`src/rtl/binarize_pkg.sv`:
```
// rtl/binarize_pkg.sv - shared types and constants for the binarizing frame-buffer writer
package binarize_pkg;

    typedef enum logic {
        ST_WAIT_SOF = 1'b0,
        ST_ACTIVE   = 1'b1
    } state_t;

    localparam logic [7:0] LUMA_COEF_R = 8'd77;
    localparam logic [7:0] LUMA_COEF_G = 8'd150;
    localparam logic [7:0] LUMA_COEF_B = 8'd29;

    localparam int RGB_R_MSB = 15;
    localparam int RGB_R_LSB = 11;
    localparam int RGB_G_MSB = 10;
    localparam int RGB_G_LSB = 5;
    localparam int RGB_B_MSB = 4;
    localparam int RGB_B_LSB = 0;

endpackage

```
`src/rtl/rgb565_to_luma.sv`:
```
// rtl/rgb565_to_luma.sv - RGB565 to 8-bit luma, one registered stage
module rgb565_to_luma
    import binarize_pkg::*;
(
    input  logic        i_clk,
    input  logic        i_rst_n,
    input  logic [15:0] i_rgb,
    output logic [7:0]  o_y
);

    logic [4:0]  w_r5;
    logic [5:0]  w_g6;
    logic [4:0]  w_b5;
    logic [7:0]  w_r8;
    logic [7:0]  w_g8;
    logic [7:0]  w_b8;
    logic [15:0] w_sum;

    assign w_r5 = i_rgb[RGB_R_MSB:RGB_R_LSB];
    assign w_g6 = i_rgb[RGB_G_MSB:RGB_G_LSB];
    assign w_b5 = i_rgb[RGB_B_MSB:RGB_B_LSB];

    // Replicate MSBs so full-scale 565 maps to 255 in each channel
    assign w_r8 = {w_r5, w_r5[4:2]};
    assign w_g8 = {w_g6, w_g6[5:4]};
    assign w_b8 = {w_b5, w_b5[4:2]};

    // Coefficients sum to 256, so the 16-bit sum cannot overflow
    assign w_sum = 16'(w_r8) * 16'(LUMA_COEF_R)
                 + 16'(w_g8) * 16'(LUMA_COEF_G)
                 + 16'(w_b8) * 16'(LUMA_COEF_B);

    always_ff @(posedge i_clk or negedge i_rst_n) begin
        if (!i_rst_n) begin
            o_y <= 8'd0;
        end else begin
            o_y <= w_sum[15:8];
        end
    end

endmodule

```
`src/rtl/binarize_fb_writer.sv`:
```
// rtl/binarize_fb_writer.sv - camera pixels to 1-bit frame-buffer writes; optional BIN_AUTO_THRESH_EN
module binarize_fb_writer
    import binarize_pkg::*;
#(
    parameter int IMG_W  = 800,
    parameter int IMG_H  = 480,
    parameter int ADDR_W = 19
)(
    input  logic              PixelClk,
    input  logic              nRST,
    input  logic              pix_valid,
    output logic              pix_ready,
    input  logic              pix_sof,
    input  logic [15:0]       pix_data,
    input  logic [7:0]        thresh_i,
    input  logic              frame_hold,
    output logic              wr_en,
    output logic [ADDR_W-1:0] wr_addr,
    output logic              wr_data,
    output logic              frame_done,
    output logic              err_short
);

    localparam int                NPIX      = IMG_W * IMG_H;
    localparam logic [ADDR_W-1:0] LAST_ADDR = ADDR_W'(NPIX - 1);

    state_t            r_state;
    state_t            w_state_nxt;
    logic [ADDR_W-1:0] r_cnt;
    logic [ADDR_W-1:0] w_cnt_nxt;
    logic              w_accept;
    logic              w_wr;
    logic [ADDR_W-1:0] w_addr;
    logic              w_last;
    logic              w_err;

    logic              r_s1_valid;
    logic [ADDR_W-1:0] r_s1_addr;
    logic              r_s1_last;
    logic              r_s1_err;
    logic [7:0]        w_y;
    logic [7:0]        w_thresh;

    assign pix_ready = nRST;
    assign w_accept  = pix_valid & pix_ready;

    always_ff @(posedge PixelClk or negedge nRST) begin
        if (!nRST) begin
            r_state <= ST_WAIT_SOF;
            r_cnt   <= '0;
        end else begin
            r_state <= w_state_nxt;
            r_cnt   <= w_cnt_nxt;
        end
    end

    always_comb begin
        w_state_nxt = r_state;
        w_cnt_nxt   = r_cnt;
        w_wr        = 1'b0;
        w_addr      = r_cnt;
        w_last      = 1'b0;
        w_err       = 1'b0;
        if (w_accept) begin
            case (r_state)
                ST_WAIT_SOF: begin
                    if (pix_sof && !frame_hold) begin
                        w_wr        = 1'b1;
                        w_addr      = '0;
                        w_cnt_nxt   = ADDR_W'(1);
                        w_state_nxt = ST_ACTIVE;
                    end
                end
                ST_ACTIVE: begin
                    if (pix_sof) begin
                        // Early SOF: truncated frame, restart or stop if held
                        if (frame_hold) begin
                            w_cnt_nxt   = '0;
                            w_state_nxt = ST_WAIT_SOF;
                        end else begin
                            w_wr      = 1'b1;
                            w_err     = 1'b1;
                            w_addr    = '0;
                            w_cnt_nxt = ADDR_W'(1);
                        end
                    end else begin
                        w_wr = 1'b1;
                        if (r_cnt == LAST_ADDR) begin
                            w_last      = 1'b1;
                            w_cnt_nxt   = '0;
                            w_state_nxt = ST_WAIT_SOF;
                        end else begin
                            w_cnt_nxt = r_cnt + ADDR_W'(1);
                        end
                    end
                end
                default: begin
                    w_state_nxt = ST_WAIT_SOF;
                    w_cnt_nxt   = '0;
                end
            endcase
        end
    end

    rgb565_to_luma u_luma (
        .i_clk   (PixelClk),
        .i_rst_n (nRST),
        .i_rgb   (pix_data),
        .o_y     (w_y)
    );

    always_ff @(posedge PixelClk or negedge nRST) begin
        if (!nRST) begin
            r_s1_valid <= 1'b0;
            r_s1_addr  <= '0;
            r_s1_last  <= 1'b0;
            r_s1_err   <= 1'b0;
        end else begin
            r_s1_valid <= w_wr;
            r_s1_addr  <= w_addr;
            r_s1_last  <= w_last;
            r_s1_err   <= w_err;
        end
    end

`ifdef BIN_AUTO_THRESH_EN
    logic [7:0] r_thr;
    logic       r_thr_vld;
    logic [7:0] r_min;
    logic [7:0] r_max;
    logic       w_first;
    logic [7:0] w_min_nxt;
    logic [7:0] w_max_nxt;
    logic [8:0] w_mid;

    // Address 0 marks the first pixel of a frame, including a restart
    assign w_first   = (r_s1_addr == '0);
    assign w_min_nxt = (w_first || (w_y < r_min)) ? w_y : r_min;
    assign w_max_nxt = (w_first || (w_y > r_max)) ? w_y : r_max;
    assign w_mid     = 9'(w_min_nxt) + 9'(w_max_nxt);
    assign w_thresh  = r_thr_vld ? r_thr : thresh_i;

    always_ff @(posedge PixelClk or negedge nRST) begin
        if (!nRST) begin
            r_thr     <= 8'd0;
            r_thr_vld <= 1'b0;
            r_min     <= 8'd0;
            r_max     <= 8'd0;
        end else if (r_s1_valid) begin
            r_min <= w_min_nxt;
            r_max <= w_max_nxt;
            if (r_s1_last) begin
                r_thr     <= w_mid[8:1];
                r_thr_vld <= 1'b1;
            end
        end
    end
`else
    assign w_thresh = thresh_i;
`endif

    always_ff @(posedge PixelClk or negedge nRST) begin
        if (!nRST) begin
            wr_en      <= 1'b0;
            wr_addr    <= '0;
            wr_data    <= 1'b0;
            frame_done <= 1'b0;
            err_short  <= 1'b0;
        end else begin
            wr_en      <= r_s1_valid;
            frame_done <= r_s1_valid & r_s1_last;
            err_short  <= r_s1_valid & r_s1_err;
            if (r_s1_valid) begin
                wr_addr <= r_s1_addr;
                wr_data <= (w_y >= w_thresh);
            end
        end
    end

endmodule
```
`config.mk`:
```
export PLATFORM = ihp-sg13g2
export DESIGN_NAME = binarize_fb_writer
export DESIGN_NICKNAME = d
export VERILOG_FILES = /design/src/rtl/binarize_pkg.sv /design/src/rtl/rgb565_to_luma.sv /design/src/rtl/binarize_fb_writer.sv
export SDC_FILE = /design/constraint.sdc
export NUM_CORES = 1
export LEC_CHECK = 0
export BUFFER_PORTS_ARGS = -buffer_cell sg13g2_buf_2
export CELL_PAD_IN_SITES_DETAIL_PLACEMENT = 1
export CELL_PAD_IN_SITES_GLOBAL_PLACEMENT = 1
export CORE_MARGIN = 20
export CORE_UTILIZATION = 36
export CTS_CLUSTER_DIAMETER = 30
export DETAILED_ROUTE_END_ITERATION = 10
export PLACE_DENSITY_LB_ADDON = 0.05
export SYNTH_ARGS = -nofsm -noshare
export SYNTH_HDL_FRONTEND = slang
export SYNTH_SLANG_ARGS = --single-unit
```
`constraint.sdc`:
```
create_clock -name PixelClk -period 3.65 [get_ports PixelClk]
set_input_delay 0.1825 -clock PixelClk [delete_from_list [all_inputs] [get_ports PixelClk]]
set_output_delay 0.1825 -clock PixelClk [all_outputs]
set_load 0.03 [all_outputs]
```
==> implementation parameters <==
Parameter                              Value

Outcome
  Run status    finished, violations left
  Violations in the final reports    fanout limit

Yosys
  Number of nets in the synthesized netlist    between 1000 and 1500
  Count of yosys warnings during synthesis    1
  Average size of a mapped cell    13.1 um2
  Number of unique standard cell types used by synthesis    38
  Proportion of synthesized chip area in sequential cells    0.274
  Post-synthesis cell count    between 900 and 1000
  Commonest register cell after synthesis    dfrbpq_1
  Flip-flop and latch count after synthesis    73
  Cell taking the most area after synthesis    dfrbpq_1
  Share of the synthesized area in the top cell type    0.274
  Cell area after synthesis    ~13000 um2
  Largest cells by area after synthesis    dfrbpq_1 (27%), xnor2_1 (8.5%), o21ai_1 (8.1%)

Floorplanning
  Ports placed on the boundary    53
  Die boundary width    230 um
  Y dimension of the die    230 um
  Effective utilization at floorplan    0.370
  Total die area    53000 um2
  Number of well taps    0
  Total number of placement rows    49
  Core footprint    35200 um2

Clock network
  Post-CTS repair timing setup buffer count    0
  Hold_buf cts    0
  Clock root buffer    buf_8
  TritonCTS clock tree    built
  Post-cts gate resize count    0
  CTS H-tree depth    4
  Clock latency on the worst-skew pair    ~0.29 ns
  Clock Path Buffers    2
  Num Clock Sinks    73
  Clock-pin slew reported for the worst setup and hold paths after clock tree synthesis    0.03 ns
  Total clock buffers created by CTS    17

Finish
  Final cell count without fillers    around 1100
  Total Nets Final    1096
  Fraction of layout cells with a size suffix above 1    0.0821
  Diode count    0
  P&R area growth vs syn    6.93%

Place
  Placed Cells    1048
  Sum of net half-perimeters after detailed placement    between 20000 and 25000 um
  RePlAce Congestion    0.475
  Port Buffer Count    52

Route
  Aggregate routed wire length    28600 um
  DR iter-0 viols    334
  Residual DRC count    0
  Detail-routed net length per standard cell    26.7 um
  First-pass detailed-route iteration total    4
  Antenna Violating Nets Remaining    0
  Total via count in the routed design    6789
  Vias per Instance    6.33

Timing
  Tightest Pin Transition    between 0.4 and 0.5 ns
  Setup Total Neg Slack    0 ns
  Setup repair after global routing missed its margin    no
  Final Slew Violations    0
  Number of max-fanout violations in the final report    1
  Slew Limit Headroom    0.807
  Count of endpoints failing setup in the final report    0
  Final hold violation count    0
  Tmin final    2.99 ns
  Final worst clock skew    0.00561 ns
  Final period utilization    0.819
  Fmax    0.334 GHz

Critical path
  Crit path arrival time    about 3.2 ns
  Worst setup EP type    register
  WS Path Type    primary input to register
  Minimum setup slack among reg-to-reg paths    about 1.5 ns
  Type of element launching the critical path    primary input
  Required time at the endpoint of the critical path    roughly 3.8 ns
  Crit-path max FO    8

Power and ir drop
  Power density of the placed cells    about 240 nW/um2
  Leakage power    1.29 uW
  Maximum vdd drop    ~0.0044 V

Global route
  Number of global-route vias before repair    7205
  Grt ovf    0
  First-pass GRT wire length    45900 um
  Antenna violations before repair    0
  Global router's overall resource usage    0.0732
  Largest net degree at the start of global routing    17

Job
  Max-capacitance violation count    0

Hold path
  Path category of the worst min-delay check    primary input to register
==> final timing paths <==
check	startpoint	endpoint	cells past startpoint
setup / recovery	pix_data[9]	u_luma.o_y[5]	19
hold / removal	pix_valid	r_s1_err	3
setup reg to reg	r_cnt[0]	r_cnt[18]	12
hold reg to reg	r_s1_err	err_short	1
max in group asynchronous	nRST	r_cnt[4]	5
min in group asynchronous	nRST	wr_addr[12]	1
==> registers in the layout, summed over array words and instances, names as in the netlist <==
signal / count
frame_done: 1
wr_data: 1
r_cnt: 19
err_short: 1
u_luma.o_y: 8
r_s1_addr: 19
r_s1_err: 1
wr_addr: 19
r_s1_valid: 1
r_s1_last: 1
wr_en: 1
r_state: 1
==> stage by stage <==
stage	utilization	setup slack [ns]	hold slack [ns]	area (um2)	power, uW
final	0.396	0.660	0.0907	13900	3360
after global routing	0.396	0.335	0.0901	13900	3570
after CTS	0.396	0.664	0.0765	13900	3390
after detailed placement	0.374	0.360	0.254	13200	2450
after global placement	0.374	0.395	0.251	13200	2450
after floorplan	-	1.03	0.191	13000	2210
==> synth_stat cells, types with 4 or more instances <==
cell	count
o21ai_1	116
nor2_1	89
nand2_1	84
xnor2_1	76
dfrbpq_1	73
a21oi_1	69
nor2b_1	45
buf_1	41
nand3_1	33
a221oi_1	32
inv_1	32
nand2b_1	32
mux2_1	28
xor2_1	26
a21o_1	22
a22oi_1	22
and2_1	21
nor3_1	20
buf_2	18
or2_1	16
and3_1	15
buf_8	14
buf_4	12
nand4_1	11
or3_1	7
nor4_1	6
or4_1	5
a21oi_2	4
and4_1	4
nand3b_1	4
==> layout by cell type, fill, tap and decap left out, drive strengths merged, types with 5 or more instances in the layout <==
| cell type | Yosys | routed |
|---|---|---|
| a21o | 22 | 22 |
| a21oi | 73 | 73 |
| a221oi | 32 | 32 |
| a22oi | 22 | 22 |
| and2 | 22 | 22 |
| and3 | 15 | 15 |
| buf | 86 | 159 |
| dfrbpq | 73 | 73 |
| inv | 35 | 42 |
| mux2 | 28 | 28 |
| nand2 | 86 | 86 |
| nand2b | 34 | 34 |
| nand3 | 33 | 33 |
| nand4 | 11 | 11 |
| nor2 | 92 | 92 |
| nor2b | 47 | 47 |
| nor3 | 20 | 20 |
| nor4 | 6 | 6 |
| o21ai | 116 | 116 |
| or2 | 17 | 17 |
| or3 | 7 | 7 |
| or4 | 5 | 5 |
| xnor2 | 76 | 76 |
| xor2 | 26 | 26 |
==> per-layer routing <==
metal | up-vias | wire, um | track usage | part of all wire
Metal1 | 3622 | - | - | -
Metal2 | 3123 | 16400 | 0.193 | 0.57
Metal3 | 44 | 11900 | 0.109 | 0.42
Metal4 | 0 | 296 | 0 | 0.010
Metal5 | - | 0 | 0 | 0
==> cells by family after synthesis <==
logic type,synth area share
AO/OA/AOI/OAI,0.209
XOR/XNOR,0.114
buffers and inverters,0.0925
flip-flops,0.274
multiplexers,0.0390
AND/OR/NAND/NOR,0.272
==> power breakdown <==
| part | internal, uW | total (uW) | switching, uW |
|---|---|---|---|
| Combinational | 497 | 1170 | 676 |
| Sequential | 1230 | 1260 | 29.0 |
| Clock | 660 | 931 | 269 |
==> worst max-delay path: stages <==
cell and delay, ns:
buf_2 0.08, buf_1 0.20, buf_2 0.18, and2_1 0.11, a221oi_1 0.08, o21ai_1 0.26, nand2_2 0.16, a221oi_1 0.25
a21oi_2 0.12, o21ai_1 0.16, a21oi_1 0.11, o21ai_1 0.23, a22oi_1 0.13, and2_1 0.09, a221oi_1 0.21, a22oi_1 0.16
and2_1 0.13, a221oi_1 0.16, xnor2_1 0.12
==> final cells by class <==
| cell class | instances | area (um2) |
|---|---|---|
| clock buffers | 17 | 749 |
| clock inverters | 7 | 38.1 |
| fillers | 2620 | 21300 |
| inverters | 35 | 196 |
| multi-input cells | 798 | 8260 |
| flip-flops and latches | 73 | 3580 |
| repair buffers | 142 | 1130 |
Power figures use the tool's default switching activity.
